This design was run with modified .lib files in place of the original ASAP7 PDK's. Gate delays, capacitances and power were changed (see the excerpt below), so these are not the results of the original ASAP7. The PDK's .lef, .gds and wire RC files are unchanged.

### src/rtl/fetch_ctrl_pkg.sv
// Shared types for the instruction fetch controller: FSM states and word width.
package fetch_ctrl_pkg;

    localparam int INST_W = 32;

    typedef enum logic [2:0] {
        IDLE  = 3'd0,
        REQ   = 3'd1,
        WAIT  = 3'd2,
        HOLD  = 3'd3,
        FLUSH = 3'd4
    } state_t;

    function automatic logic is_busy(input state_t s);
        return s != IDLE;
    endfunction

endpackage : fetch_ctrl_pkg

### src/rtl/pc_cmd.sv
// Command encoding shared with the PC block: hold, increment or load.
package pc_cmd;

    typedef enum logic [1:0] {
        NONE = 2'd0,
        INC  = 2'd1,
        LOAD = 2'd2
    } cmd;

endpackage : pc_cmd

### src/rtl/fetch_ctrl_if.sv
// Instruction-memory request/response and instruction output handshakes.
interface fetch_ctrl_if
    import fetch_ctrl_pkg::*;
#(
    parameter int WIDTH = 32
) ();

    logic              imem_req_valid;
    logic              imem_req_ready;
    logic [WIDTH:0]    imem_req_addr;
    logic              imem_resp_valid;
    logic [INST_W-1:0] imem_resp_data;

    logic              inst_valid;
    logic              inst_ready;
    logic [INST_W-1:0] inst_data;
    logic [WIDTH:0]    inst_pc;

    // Fetch controller side.
    modport master (
        output imem_req_valid, imem_req_addr,
        input  imem_req_ready, imem_resp_valid, imem_resp_data,
        output inst_valid, inst_data, inst_pc,
        input  inst_ready
    );

    // Memory and downstream consumer side.
    modport slave (
        input  imem_req_valid, imem_req_addr,
        output imem_req_ready, imem_resp_valid, imem_resp_data,
        input  inst_valid, inst_data, inst_pc,
        output inst_ready
    );

endinterface : fetch_ctrl_if

### src/rtl/fetch_ctrl.sv
// Instruction fetch controller: one outstanding memory request, redirect-aware,
// drives the external PC block through cmd/load_pc.
module fetch_ctrl
    import fetch_ctrl_pkg::*;
#(
    parameter int             WIDTH    = 32,
    parameter logic [WIDTH:0] RESET_PC = '0
) (
    input  logic           clk,
    input  logic           rst,
    input  logic           start,
    input  logic           halt,
    input  logic [WIDTH:0] pc,
    output pc_cmd::cmd     cmd,
    output logic [WIDTH:0] load_pc,
    input  logic           redirect_valid,
    input  logic [WIDTH:0] redirect_pc,
    output logic           busy,
    fetch_ctrl_if.master   bus
);

    state_t            state;
    state_t            next_state;
    logic [WIDTH:0]    req_pc;
    logic              inst_valid_q;
    logic [INST_W-1:0] inst_data_q;
    logic [WIDTH:0]    inst_pc_q;

    logic accept;
    logic capture_req;
    logic capture_resp;
    logic clear_inst;

    assign accept = (state == REQ) && bus.imem_req_ready;

    // NOTE: every signal written here gets a default first so no path leaves it unassigned (no latch).
    always_comb begin
        next_state   = state;
        cmd          = pc_cmd::NONE;
        load_pc      = '0;
        capture_req  = 1'b0;
        capture_resp = 1'b0;
        clear_inst   = 1'b0;

        if (!rst) begin
            next_state = IDLE;
            cmd        = pc_cmd::LOAD;
            load_pc    = RESET_PC;
        end else begin
            if (redirect_valid) begin
                cmd     = pc_cmd::LOAD;
                load_pc = redirect_pc;
            end

            case (state)
                IDLE: begin
                    if (start && !redirect_valid) next_state = REQ;
                end

                REQ: begin
                    if (accept) begin
                        capture_req = 1'b1;
                        if (redirect_valid) begin
                            next_state = FLUSH;
                        end else begin
                            cmd        = pc_cmd::INC;
                            next_state = WAIT;
                        end
                    end
                end

                WAIT: begin
                    if (redirect_valid) begin
                        next_state = bus.imem_resp_valid ? REQ : FLUSH;
                    end else if (bus.imem_resp_valid) begin
                        capture_resp = 1'b1;
                        next_state   = HOLD;
                    end
                end

                HOLD: begin
                    if (redirect_valid) begin
                        clear_inst = 1'b1;
                        next_state = REQ;
                    end else if (bus.inst_ready) begin
                        clear_inst = 1'b1;
                        next_state = halt ? IDLE : REQ;
                    end
                end

                FLUSH: begin
                    // The stale response retires the request even under a new
                    // redirect; waiting for another one would never end.
                    if (bus.imem_resp_valid) next_state = halt ? IDLE : REQ;
                end

                default: next_state = IDLE;
            endcase
        end
    end

    // NOTE: sequential state uses non-blocking assignments so every register samples pre-edge values.
    always_ff @(posedge clk) begin
        if (!rst) begin
            state        <= IDLE;
            req_pc       <= '0;
            inst_valid_q <= 1'b0;
            inst_data_q  <= '0;
            inst_pc_q    <= '0;
        end else begin
            state <= next_state;
            if (capture_req) req_pc <= pc;
            if (capture_resp) begin
                inst_valid_q <= 1'b1;
                inst_data_q  <= bus.imem_resp_data;
                inst_pc_q    <= req_pc;
            end else if (clear_inst) begin
                inst_valid_q <= 1'b0;
            end
        end
    end

    // Request address tracks the PC block directly, so a redirect load shows up one cycle later.
    assign bus.imem_req_valid = rst && (state == REQ);
    assign bus.imem_req_addr  = pc;

    assign bus.inst_valid = inst_valid_q;
    assign bus.inst_data  = inst_data_q;
    assign bus.inst_pc    = inst_pc_q;

    assign busy = rst && is_busy(state);

endmodule : fetch_ctrl

### src/flat_wrapper.sv
// flat-port wrapper written by rule: the top's interface ports become plain ports
module fetch_ctrl_flat import fetch_ctrl_pkg::*;
#(
    parameter int             WIDTH    = 32,
    parameter logic [WIDTH:0] RESET_PC = '0
)
  (clk, rst, start, halt, pc, cmd, load_pc, redirect_valid, redirect_pc, busy, bus_imem_req_valid, bus_imem_req_addr, bus_imem_req_ready, bus_imem_resp_valid, bus_imem_resp_data, bus_inst_valid, bus_inst_data, bus_inst_pc, bus_inst_ready);
  fetch_ctrl_if #(.WIDTH(WIDTH)) bus_i ();
  input  logic clk;
  input  logic rst;
  input  logic start;
  input  logic halt;
  input  logic [WIDTH:0] pc;
  output pc_cmd::cmd cmd;
  output logic [WIDTH:0] load_pc;
  input  logic redirect_valid;
  input  logic [WIDTH:0] redirect_pc;
  output logic busy;
  output wire logic [$bits(bus_i.imem_req_valid)-1:0] bus_imem_req_valid;
  output wire logic [$bits(bus_i.imem_req_addr)-1:0] bus_imem_req_addr;
  input wire logic [$bits(bus_i.imem_req_ready)-1:0] bus_imem_req_ready;
  input wire logic [$bits(bus_i.imem_resp_valid)-1:0] bus_imem_resp_valid;
  input wire logic [$bits(bus_i.imem_resp_data)-1:0] bus_imem_resp_data;
  output wire logic [$bits(bus_i.inst_valid)-1:0] bus_inst_valid;
  output wire logic [$bits(bus_i.inst_data)-1:0] bus_inst_data;
  output wire logic [$bits(bus_i.inst_pc)-1:0] bus_inst_pc;
  input wire logic [$bits(bus_i.inst_ready)-1:0] bus_inst_ready;
  assign bus_imem_req_valid = bus_i.imem_req_valid;
  assign bus_imem_req_addr = bus_i.imem_req_addr;
  assign bus_i.imem_req_ready = bus_imem_req_ready;
  assign bus_i.imem_resp_valid = bus_imem_resp_valid;
  assign bus_i.imem_resp_data = bus_imem_resp_data;
  assign bus_inst_valid = bus_i.inst_valid;
  assign bus_inst_data = bus_i.inst_data;
  assign bus_inst_pc = bus_i.inst_pc;
  assign bus_i.inst_ready = bus_inst_ready;
  fetch_ctrl #(.WIDTH(WIDTH), .RESET_PC(RESET_PC)) u_core (.clk(clk), .rst(rst), .start(start), .halt(halt), .pc(pc), .cmd(cmd), .load_pc(load_pc), .redirect_valid(redirect_valid), .redirect_pc(redirect_pc), .busy(busy), .bus(bus_i));
endmodule
### config.mk
export PLATFORM = asap7
export DESIGN_NAME = fetch_ctrl_flat
export DESIGN_NICKNAME = d
export VERILOG_FILES = /design/src/rtl/fetch_ctrl_pkg.sv /design/src/rtl/pc_cmd.sv /design/src/rtl/fetch_ctrl_if.sv /design/src/rtl/fetch_ctrl.sv /design/src/flat_wrapper.sv
export SDC_FILE = /design/constraint.sdc
export NUM_CORES = 1
export LEC_CHECK = 0
export BUFFER_PORTS_ARGS = -buffer_cell BUFx2_ASAP7_75t_R
export CORE_ASPECT_RATIO = 1.1
export CORE_UTILIZATION = 52
export CORNER = TC
export DETAILED_ROUTE_END_ITERATION = 8
export GPL_TIMING_DRIVEN = 0
export PLACE_DENSITY = 0.87
export SETUP_SLACK_MARGIN = 15.0
export SKIP_CTS_REPAIR_TIMING = 1
export SYNTH_ARGS = -nofsm -noshare
export SYNTH_HDL_FRONTEND = slang
export SYNTH_SLANG_ARGS = --single-unit
export TC_NLDM_LIB_FILES = /design/modified/asap7sc7p5t_AO_RVT_TT_nldm_211120.lib /design/modified/asap7sc7p5t_INVBUF_RVT_TT_nldm_220122.lib /design/modified/asap7sc7p5t_OA_RVT_TT_nldm_211120.lib /design/modified/asap7sc7p5t_SIMPLE_RVT_TT_nldm_211120.lib /design/modified/asap7sc7p5t_SEQ_RVT_TT_nldm_220123.lib
### constraint.sdc
# times in ps, capacitances in fF
create_clock -name clk -period 650 [get_ports clk]
set_input_delay 130 -clock clk [delete_from_list [all_inputs] [get_ports clk]]
set_output_delay 130 -clock clk [all_outputs]
set_load 5 [all_outputs]
### asap7_excerpts/config.mk
# From asap7/config.mk (excerpt)
# A value set with ?= is a default, which the design's own settings replace.
export DONT_USE_CELLS          = *x1p*_ASAP7* *xp*_ASAP7*
export DONT_USE_CELLS          += SDF* ICG*
export IO_PLACER_H             ?= M4
export IO_PLACER_V             ?= M5
export PLACE_DENSITY ?= 0.60
export MIN_ROUTING_LAYER       ?= M2
export MIN_CLK_ROUTING_LAYER   ?= M4
export MAX_ROUTING_LAYER       ?= M7
### asap7_excerpts/tech.lef
# From asap7/lef/asap7_tech_1x_201209.lef (excerpt)
LAYER M1
  TYPE ROUTING ;
  DIRECTION VERTICAL ;
  PITCH 0.036 ;
  WIDTH 0.018 ;
END M1
LAYER M2
  TYPE ROUTING ;
  DIRECTION HORIZONTAL ;
  WIDTH 0.018 ;
  PITCH 0.045 0.036 ;
END M2
LAYER M3
  TYPE ROUTING ;
  DIRECTION VERTICAL ;
  PITCH 0.036 ;
  WIDTH 0.018 ;
END M3
LAYER M4
  TYPE ROUTING ;
  DIRECTION HORIZONTAL ;
  PITCH 0.048 ;
  WIDTH 0.024 ;
END M4
LAYER M5
  TYPE ROUTING ;
  DIRECTION VERTICAL ;
  PITCH 0.048 ;
  WIDTH 0.024 ;
END M5
LAYER M6
  TYPE ROUTING ;
  DIRECTION HORIZONTAL ;
  PITCH 0.064 ;
  WIDTH 0.032 ;
END M6
LAYER M7
  TYPE ROUTING ;
  DIRECTION VERTICAL ;
  PITCH 0.064 ;
  WIDTH 0.032 ;
  TYPE ROUTING ;
  DIRECTION VERTICAL ;
END M7
# From asap7/lef/asap7sc7p5t_28_R_1x_220121a.lef (excerpt)
SITE asap7sc7p5t
  CLASS CORE ;
  SIZE 0.054 BY 0.270 ;
END asap7sc7p5t
### asap7_excerpts/setRC.tcl
# From asap7/setRC.tcl (excerpt)
# kohm/um and fF/um, for estimates until the routed wires are extracted.
set_layer_rc -layer M2 -resistance 4.62311E-02 -capacitance 1.84542E-01
set_layer_rc -layer M3 -resistance 3.63251E-02 -capacitance 1.53955E-01
set_layer_rc -layer M4 -resistance 2.03083E-02 -capacitance 1.89434E-01
set_layer_rc -layer M5 -resistance 1.93005E-02 -capacitance 1.71593E-01
set_layer_rc -layer M6 -resistance 1.18619E-02 -capacitance 1.76146E-01
set_layer_rc -layer M7 -resistance 1.25311E-02 -capacitance 1.47030E-01
set_wire_rc -signal -resistance 3.23151E-02 -capacitance 1.73323E-01
set_wire_rc -clock -resistance 5.13971E-02 -capacitance 1.44549E-01
### asap7_excerpts/modified/cells.lib
/* modified .lib: these are not the original PDK's values */
/* An excerpt, not the whole library; the values are the modified ones that the flow read. It holds,
   for a selection of cell families, the type with the most instances after synthesis. It also
   covers part of the worst setup path after layout. Delay tables are given for some arcs of that
   path, cut to the rows and columns near its slews and loads. Further tables are examples, with
   their first few index points only. Units and nominal conditions, the same in each file, are given
   once. Everything else is left out. */
/* /design/modified/asap7sc7p5t_AO_RVT_TT_nldm_211120.lib (modified) */
library (asap7sc7p5t_AO_RVT_TT_nldm_211120) {
  delay_model : table_lookup;
  capacitive_load_unit (1,ff);
  leakage_power_unit : "1pW";
  time_unit : "1ps";
  voltage_unit : "1V";
  nom_voltage : 0.7;
  lu_table_template (delay_template_7x7_x1) {
    variable_1 : input_net_transition;
    variable_2 : total_output_net_capacitance;
  }
  power_lut_template (power_template_7x7_x1) {
    variable_1 : input_transition_time;
    variable_2 : total_output_net_capacitance;
  }
  cell (AO21x1_ASAP7_75t_R) {
    area : 0.08748;
    leakage_power () {
      value : 260.866;
    }
    pin (Y) {
      direction : output;
      function : "(A1 * A2) + (B)";
      timing () {
        related_pin : "A1";
        timing_sense : positive_unate;
        timing_type : combinational;
        cell_rise (delay_template_7x7_x1) {
          index_1 ("5, 10, 20");
          index_2 ("0.72, 1.44");
          values ( \
            "18.6796, 22.346", \
            "19.9208, 23.5854", \
            "22.2008, 25.8692" \
          );
        }
      }
      internal_power () {
        related_pin : "B";
        when : "(!A1 * !A2)";
        rise_power (power_template_7x7_x1) {
          index_1 ("5, 10, 20");
          index_2 ("0.72, 1.44, 2.88");
          values ( \
            "0.0788362, 0.0819983, 0.0845871", \
            "0.0755914, 0.0785749, 0.0812588", \
            "0.0724121, 0.0749266, 0.0783136" \
          );
        }
      }
    }
    pin (A1) {
      direction : input;
      capacitance : 0.550465;
      rise_capacitance : 0.550465;
      fall_capacitance : 0.542004;
    }
    pin (A2) {
      direction : input;
      capacitance : 0.56432;
      rise_capacitance : 0.56432;
      fall_capacitance : 0.563914;
    }
    pin (B) {
      direction : input;
      capacitance : 0.56503;
      rise_capacitance : 0.558865;
      fall_capacitance : 0.56503;
    }
  }
}
/* /design/modified/asap7sc7p5t_INVBUF_RVT_TT_nldm_220122.lib (modified) */
library (asap7sc7p5t_INVBUF_RVT_TT_nldm_211120) {
  lu_table_template (delay_template_7x7_x1) {
    variable_1 : input_net_transition;
    variable_2 : total_output_net_capacitance;
  }
  cell (BUFx2_ASAP7_75t_R) {
    area : 0.0729;
    leakage_power () {
      value : 223.739;
    }
    pin (Y) {
      direction : output;
      function : "A";
      timing () {
        related_pin : "A";
        timing_sense : positive_unate;
        timing_type : combinational;
        cell_rise (delay_template_7x7_x1) {
          index_1 ("20, 40");
          index_2 ("2.88, 5.76, 11.52");
          values ( \
            "39.038, 48.2487, 65.851", \
            "47.4912, 56.798, 74.4757" \
          );
        }
      }
    }
    pin (A) {
      direction : input;
      capacitance : 0.737305;
      rise_capacitance : 0.737305;
      fall_capacitance : 0.737237;
    }
  }
  cell (BUFx6f_ASAP7_75t_R) {
    area : 0.1458;
    pin (Y) {
      direction : output;
      function : "A";
      timing () {
        related_pin : "A";
        timing_sense : positive_unate;
        timing_type : combinational;
        cell_rise (delay_template_7x7_x1) {
          index_1 ("10, 20, 40");
          index_2 ("2.88, 5.76");
          values ( \
            "25.1224, 28.8197", \
            "30.18, 33.8623", \
            "37.8068, 41.6018" \
          );
        }
      }
    }
    pin (A) {
      direction : input;
      capacitance : 1.65996;
      rise_capacitance : 1.65833;
      fall_capacitance : 1.65996;
    }
  }
  cell (INVx1_ASAP7_75t_R) {
    area : 0.04374;
    leakage_power () {
      value : 97.2017;
    }
    pin (Y) {
      direction : output;
      function : "!A";
    }
    pin (A) {
      direction : input;
      capacitance : 0.849301;
      rise_capacitance : 0.849301;
      fall_capacitance : 0.848916;
    }
  }
  cell (INVx4_ASAP7_75t_R) {
    area : 0.08748;
    pin (Y) {
      direction : output;
      function : "!A";
      timing () {
        related_pin : "A";
        timing_sense : negative_unate;
        timing_type : combinational;
        cell_rise (delay_template_7x7_x1) {
          index_1 ("40, 80, 160");
          index_2 ("2.88, 5.76");
          values ( \
            "19.4533, 26.2684", \
            "26.1728, 35.5131", \
            "35.2903, 48.3532" \
          );
        }
      }
    }
    pin (A) {
      direction : input;
      capacitance : 3.20094;
      rise_capacitance : 3.20046;
      fall_capacitance : 3.20094;
    }
  }
}
/* /design/modified/asap7sc7p5t_OA_RVT_TT_nldm_211120.lib (modified) */
library (asap7sc7p5t_OA_RVT_TT_nldm_211120) {
  lu_table_template (delay_template_7x7_x1) {
    variable_1 : input_net_transition;
    variable_2 : total_output_net_capacitance;
  }
  cell (OA211x2_ASAP7_75t_R) {
    area : 0.11664;
    leakage_power () {
      value : 283.618;
    }
    pin (Y) {
      direction : output;
      function : "(A1 * B * C) + (A2 * B * C)";
      timing () {
        related_pin : "A1";
        timing_sense : positive_unate;
        timing_type : combinational;
        cell_rise (delay_template_7x7_x1) {
          index_1 ("5, 10");
          index_2 ("1.44, 2.88");
          values ( \
            "24.4862, 28.3831", \
            "25.7977, 29.6995" \
          );
        }
      }
    }
    pin (A1) {
      direction : input;
      capacitance : 0.512497;
      rise_capacitance : 0.507279;
      fall_capacitance : 0.512497;
    }
    pin (A2) {
      direction : input;
      capacitance : 0.542753;
      rise_capacitance : 0.542484;
      fall_capacitance : 0.542753;
    }
    pin (B) {
      direction : input;
      capacitance : 0.413503;
      rise_capacitance : 0.413503;
      fall_capacitance : 0.406926;
    }
    pin (C) {
      direction : input;
      capacitance : 0.424677;
      rise_capacitance : 0.424677;
      fall_capacitance : 0.415649;
    }
  }
}
/* /design/modified/asap7sc7p5t_SIMPLE_RVT_TT_nldm_211120.lib (modified) */
library (asap7sc7p5t_SIMPLE_RVT_TT_nldm_211120) {
  lu_table_template (delay_template_7x7_x1) {
    variable_1 : input_net_transition;
    variable_2 : total_output_net_capacitance;
  }
  power_lut_template (power_template_7x7_x1) {
    variable_1 : input_transition_time;
    variable_2 : total_output_net_capacitance;
  }
  cell (AND3x1_ASAP7_75t_R) {
    area : 0.08748;
    leakage_power () {
      value : 133.003;
    }
    pin (Y) {
      direction : output;
      function : "(A * B * C)";
      timing () {
        related_pin : "C";
        timing_sense : positive_unate;
        timing_type : combinational;
        cell_rise (delay_template_7x7_x1) {
          index_1 ("10, 20, 40");
          index_2 ("0.72, 1.44");
          values ( \
            "33.9982, 39.2374", \
            "36.4501, 41.6756", \
            "40.5128, 45.8665" \
          );
        }
      }
      internal_power () {
        related_pin : "C";
        rise_power (power_template_7x7_x1) {
          index_1 ("5, 10");
          index_2 ("0.72, 1.44");
          values ( \
            "0.0778813, 0.0812786", \
            "0.0753203, 0.0785619" \
          );
        }
      }
    }
    pin (A) {
      direction : input;
      capacitance : 0.566165;
      rise_capacitance : 0.565538;
      fall_capacitance : 0.566165;
    }
    pin (B) {
      direction : input;
      capacitance : 0.530894;
      rise_capacitance : 0.530894;
      fall_capacitance : 0.519457;
    }
    pin (C) {
      direction : input;
      capacitance : 0.530198;
      rise_capacitance : 0.530198;
      fall_capacitance : 0.517706;
    }
  }
  cell (AND4x2_ASAP7_75t_R) {
    area : 0.11664;
    pin (Y) {
      direction : output;
      function : "(A * B * C * D)";
      timing () {
        related_pin : "B";
        timing_sense : positive_unate;
        timing_type : combinational;
        cell_rise (delay_template_7x7_x1) {
          index_1 ("40, 80, 160");
          index_2 ("1.44, 2.88");
          values ( \
            "59.2733, 65.8924", \
            "69.8232, 76.5849", \
            "85.4722, 92.4245" \
          );
        }
      }
    }
    pin (A) {
      direction : input;
      capacitance : 0.570338;
      rise_capacitance : 0.569409;
      fall_capacitance : 0.570338;
    }
    pin (B) {
      direction : input;
      capacitance : 0.529109;
      rise_capacitance : 0.529109;
      fall_capacitance : 0.518613;
    }
    pin (C) {
      direction : input;
      capacitance : 0.526736;
      rise_capacitance : 0.526736;
      fall_capacitance : 0.514977;
    }
    pin (D) {
      direction : input;
      capacitance : 0.543183;
      rise_capacitance : 0.543183;
      fall_capacitance : 0.531003;
    }
  }
  cell (NAND2x1_ASAP7_75t_R) {
    area : 0.08748;
    leakage_power () {
      value : 110.395;
    }
    pin (Y) {
      direction : output;
      function : "(!A) + (!B)";
      timing () {
        related_pin : "A";
        timing_sense : negative_unate;
        timing_type : combinational;
        cell_rise (delay_template_7x7_x1) {
          index_1 ("5, 10");
          index_2 ("0.72, 1.44, 2.88");
          values ( \
            "12.9714, 16.6766, 23.9035", \
            "15.1156, 18.9425, 26.1453" \
          );
        }
      }
    }
    pin (A) {
      direction : input;
      capacitance : 1.32685;
      rise_capacitance : 1.32685;
      fall_capacitance : 1.27832;
    }
    pin (B) {
      direction : input;
      capacitance : 1.32704;
      rise_capacitance : 1.32505;
      fall_capacitance : 1.32704;
    }
  }
  cell (NOR2x1_ASAP7_75t_R) {
    area : 0.08748;
    leakage_power () {
      value : 140.327;
    }
    pin (Y) {
      direction : output;
      function : "(!A * !B)";
      timing () {
        related_pin : "A";
        timing_sense : negative_unate;
        timing_type : combinational;
        cell_rise (delay_template_7x7_x1) {
          index_1 ("5, 10");
          index_2 ("0.72, 1.44, 2.88");
          values ( \
            "8.45149, 11.0064, 16.0395", \
            "9.82071, 12.3957, 17.455" \
          );
        }
      }
    }
    pin (A) {
      direction : input;
      capacitance : 1.09148;
      rise_capacitance : 1.05048;
      fall_capacitance : 1.09148;
    }
    pin (B) {
      direction : input;
      capacitance : 1.10873;
      rise_capacitance : 1.10873;
      fall_capacitance : 1.10603;
    }
  }
  cell (OR4x1_ASAP7_75t_R) {
    area : 0.10206;
    leakage_power () {
      value : 129.687;
    }
    pin (Y) {
      direction : output;
      function : "(A) + (B) + (C) + (D)";
      timing () {
        related_pin : "A";
        timing_sense : positive_unate;
        timing_type : combinational;
        cell_rise (delay_template_7x7_x1) {
          index_1 ("5, 10");
          index_2 ("0.72, 1.44, 2.88");
          values ( \
            "13.7664, 16.8934, 22.8329", \
            "15.4952, 18.6075, 24.5524" \
          );
        }
      }
    }
    pin (A) {
      direction : input;
      capacitance : 0.649831;
      rise_capacitance : 0.649831;
      fall_capacitance : 0.645823;
    }
    pin (B) {
      direction : input;
      capacitance : 0.601522;
      rise_capacitance : 0.589771;
      fall_capacitance : 0.601522;
    }
    pin (C) {
      direction : input;
      capacitance : 0.597077;
      rise_capacitance : 0.585362;
      fall_capacitance : 0.597077;
    }
    pin (D) {
      direction : input;
      capacitance : 0.618283;
      rise_capacitance : 0.604723;
      fall_capacitance : 0.618283;
    }
  }
  cell (XOR2x2_ASAP7_75t_R) {
    area : 0.16038;
    leakage_power () {
      value : 564.736;
    }
    pin (Y) {
      direction : output;
      function : "(A * !B) + (!A * B)";
      timing () {
        related_pin : "A";
        timing_sense : positive_unate;
        timing_type : combinational;
        when : "!B";
        cell_rise (delay_template_7x7_x1) {
          index_1 ("5, 10");
          index_2 ("1.44, 2.88");
          values ( \
            "21.5015, 25.1481", \
            "22.6275, 26.2716" \
          );
        }
      }
    }
    pin (A) {
      direction : input;
      capacitance : 1.07738;
      rise_capacitance : 0.981802;
      fall_capacitance : 1.07738;
    }
    pin (B) {
      direction : input;
      capacitance : 1.13728;
      rise_capacitance : 1.13728;
      fall_capacitance : 1.12827;
    }
  }
}
/* /design/modified/asap7sc7p5t_SEQ_RVT_TT_nldm_220123.lib (modified) */
library (asap7sc7p5t_SEQ_RVT_TT_nldm_220123) {
  lu_table_template (delay_template_7x7) {
    variable_1 : input_net_transition;
    variable_2 : total_output_net_capacitance;
  }
  power_lut_template (passive_power_template_7x1) {
    variable_1 : input_transition_time;
  }
  cell (DFFHQNx1_ASAP7_75t_R) {
    area : 0.2916;
    leakage_power () {
      value : 507.719;
    }
    pin (QN) {
      direction : output;
      function : "IQN";
      timing () {
        related_pin : "CLK";
        timing_sense : non_unate;
        timing_type : rising_edge;
        cell_fall (delay_template_7x7) {
          index_1 ("20, 40, 80");
          index_2 ("5.76, 11.52");
          values ( \
            "87.0779, 110.6", \
            "93.496, 117.036", \
            "102.329, 125.859" \
          );
        }
      }
    }
    pin (CLK) {
      direction : input;
      capacitance : 0.446252;
      rise_capacitance : 0.445999;
      fall_capacitance : 0.446252;
      internal_power () {
        when : "(!D * !QN)";
        fall_power (passive_power_template_7x1) {
          index_1 ("5, 10, 20");
          values ( \
            "0.464808, 0.462028, 0.45725" \
          );
        }
      }
    }
    pin (D) {
      direction : input;
      capacitance : 0.525293;
      rise_capacitance : 0.525293;
      fall_capacitance : 0.522364;
    }
    ff (IQN,IQNN) {
      clocked_on : "CLK";
      next_state : "!D";
    }
  }
}
# results with the modified .lib
### Use of the excerpt's cells after synthesis

Cells by type
* INVx1: count 103, area of all instances 4.505 sq um
* DFFHQNx1: count 102, area of all instances 29.743 sq um
* AND3x1: count 100, area of all instances 8.748 sq um
* AO21x1: count 62, area of all instances 5.424 sq um
* BUFx2: count 57, area of all instances 4.155 sq um
* NAND2x1: count 39, area of all instances 3.412 sq um
* OA211x2: count 35, area of all instances 4.082 sq um
* BUFx6f: count 11, area of all instances 1.604 sq um
* AND4x2: count 3, area of all instances 0.350 sq um
* OR4x1: count 3, area of all instances 0.306 sq um
* NOR2x1: count 3, area of all instances 0.262 sq um
* XOR2x2: count 1, area of all instances 0.160 sq um
* INVx4: count 1, area of all instances 0.087 sq um
* types not in the excerpt (13): count 31, area of all instances 3.412 sq um
* total: count 551, area of all instances 66.252 sq um

### Cell delays on the worst setup path of the routed design

Loads are pin plus wire capacitance. Wire resistance can move a delay away from a plain table lookup.

* kind: register to output
* launch clock arrival: 109.6 ps

Arcs
* DFFHQNx1: arc CLK->QN, edges rise->fall, wire delay to the input 0.0 ps, input transition 41.2 ps, load capacitance 7.54 fF, arc delay 100.3 ps
* INVx4: arc A->Y, edges fall->rise, wire delay to the input 1.2 ps, input transition 76.8 ps, load capacitance 5.51 fF, arc delay 33.8 ps
* AND4x2: arc B->Y, edges rise->rise, wire delay to the input 0.1 ps, input transition 40.2 ps, load capacitance 1.70 fF, arc delay 60.5 ps
* BUFx6f: arc A->Y, edges rise->rise, wire delay to the input 0.1 ps, input transition 26.8 ps, load capacitance 5.17 fF, arc delay 35.6 ps
* AND3x1: arc C->Y, edges rise->rise, wire delay to the input 0.4 ps, input transition 19.0 ps, load capacitance 0.95 fF, arc delay 37.9 ps
* BUFx2: arc A->Y, edges rise->rise, wire delay to the input 0.1 ps, input transition 21.5 ps, load capacitance 5.33 fF, arc delay 47.2 ps

* data arrival time: 427.4 ps
* data required time: 520.0 ps
* setup slack: 92.6 ps

# results with the modified .lib
==> reports/metrics.cfg <==
[power]
power_frac_clock_pct=24.8
leakagePower_nw=166
vdd_drop_max_mv=2.30
power.density_nw_per_um2=4250
seqPwrFrac_pct=47.0
power.switching_uw=130
switching_share_pct=34.8
combPwrFrac_pct=28.1
intPower_uw=244

[grt]
grt_use_total_pct=11.1
grt_pass1_wl_um=2570
grt_max_degree=16
grt_pass1_vias=5671
overflow=0

[synthesis]
netlist_area_sq_um=66.3
ys_top_cells_by_area=DFFHQNx1 (45%), AND3x1 (13%), AO21x1 (8.2%)
synth_cell_types=26
yosys_warnings=1
ys_seq_area_share_pct=44.9
post-synth-top-area-cell=DFFHQNx1
ys_ff_latch=102
synth_top_area_share_pct=44.9
synthCells=551
syn_avg_cell_area_sq_um=0.120
syn-num-nets=657

[sta]
slew_headroom_pct=72.3
clock_skew_ps=7.13
hold_viol_final=0
max_freq_mhz=1790
grt_setup_unrepaired=false
tightestPinTransition_ps=88.5
fin_setup_tns_ps=0
min_period_over_period_pct=85.7
final-max-slew-violation-count=0
layout_min_cycle_time_ps=557
hold_ws_ps=39.9
setup_violations=0

[floorplanning]
core_area_sq_um=124
io_pins=242
die_width_um=12.8
die_y_um=13.8
die-area_sq_um=177
rows=43
initial_utilization_pct=53.4

[cells_and_area]
register_area_sq_um=29.7
fill_cells=642
multi_input_area_sq_um=25.3
antenna_cells=0
nNetsFinal=909
drive_gt1_share_pct=48.1
most-common-layout-cells=BUFx2 (300), INVx1 (103), DFFHQNx1 (102), AND3x1 (100), AO21x1 (62)
layout_commonest_cell=BUFx2
area_delta_synth_final_pct=32.7

[route]
dr.pass1.iters=4
via_count=5635
drt_iter0_drc=121
viasPerCell=6.30
post-route-drc-count=0
drt-total-wl_um=1640
wl_per_cell_um=1.84
ant_nets=0

[clock_network]
cts_root_buf=BUFx4
cts_buffers=9
cts_sinks=102
cts-htree-levels=3
clk_path_buf_depth=2
clk_pin_slew_ps=43
insertion_delay_ps=111
cts_tree=done

[flow_run]
cap_violations=0

[placement]
place.gp.congestion=0.635
place_hpwl_um=1330
port-buffer-count=241

[setup_path]
critPathLaunchType=flop
required_ps=520
crit_type=reg -> out
arrival_ps=427
path_max_fanout=6
end_kind=primary output

[outcome]
outcome=finished, final reports clean

[min_path]
hp-class=in -> reg

[metal layers]
layer | up-vias | track usage, % | wire, um
M7 | - | 0 | 0
M6 | 0 | 0 | 0
M5 | 0 | 5.06 | 107
M4 | 131 | 6.36 | 240
M3 | 441 | 21.8 | 758
M2 | 2818 | 21.4 | 536
M1 | 2245 | - | -
[cells in the mapped netlist]
library cell / number
AND3x1: 100
BUFx6f: 11
OAI21x1: 2
AO21x2: 6
NOR3x1: 1
OA21x2: 3
BUFx2: 57
INVx4: 1
OA31x2: 1
AND4x1: 1
NAND2x2: 2
BUFx12f: 1
INVx1: 103
BUFx3: 6
DFFHQNx1: 102
OR3x1: 3
INVx2: 1
OA211x2: 35
AND4x2: 3
NAND2x1: 39
XOR2x2: 1
NOR2x1: 3
OR4x1: 3
AO21x1: 62
AND2x2: 3
OR4x2: 1
[final timing paths]
kind / from / slack, ps / end / depth (start not counted)
max: u_core.state[0] / 93 / cmd[0] / 5
min reg2reg: u_core.req_pc[2] / 77 / u_core.bus.inst_pc[2] / 2
max reg2reg: u_core.state[0] / 271 / u_core.bus.inst_pc[22] / 7
min: bus_imem_resp_data[11] / 40 / u_core.bus.inst_data[11] / 2
[critical path, cell delays in order (launching register included)]
cell	delay [ps]
DFFHQNx1	100
INVx4	34
AND4x2	60
BUFx6f	36
AND3x1	38
BUFx2	47
[kinds of logic (layout without fill, tap and decap cells)]
logic type	count (synthesis)	after routing	synth area share [%]
buffers and inverters	180	437	16.9
AOI/OAI and AO/OA	109	109	16.4
DFF	102	102	44.9
xor gates and xnor gates	1	1	0.242
and+or+nand+nor	159	159	21.5
[stage by stage]
step	cell area, sq um	util [%]	cells	power (mW)	setup WS [ps]
2_1_floorplan	66.3	-	551	0.259	217
3_3_place_gp	86.3	69.5	878	0.286	110
3_5_place_dp	86.3	69.5	878	0.288	107
4_1_cts	87.9	70.8	894	0.375	91.8
5_1_grt	87.9	70.8	894	0.385	79.9
6_report	87.9	70.8	894	0.374	92.6
[state kept, by name, indices dropped and copies added, names as in the netlist]
name,count
u_core.bus.inst_data,32
u_core.bus.inst_pc,33
u_core.bus.inst_valid,1
u_core.req_pc,33
u_core.state,3
[power by group through the flow]
stage,clock network (mW),registers (mW),logic (mW)
after detailed placement,0,0.183,0.105
after global placement,0,0.183,0.103
after global routing,0.0988,0.177,0.110
final,0.0928,0.176,0.105
after CTS,0.0939,0.176,0.105
after floorplan,0,0.182,0.0768
[final cells by class]
type	instances	share of cell area, %
sequential	102	33.8
buffer	75	7.44
tap	86	2.85
timing repair buffer	241	20.0
multi-input combinational	269	28.8
inverter	105	5.29
clock buffer	15	1.74
clock inverter	1	0.0829
Note: power is estimated with default switching activity, not from simulation.
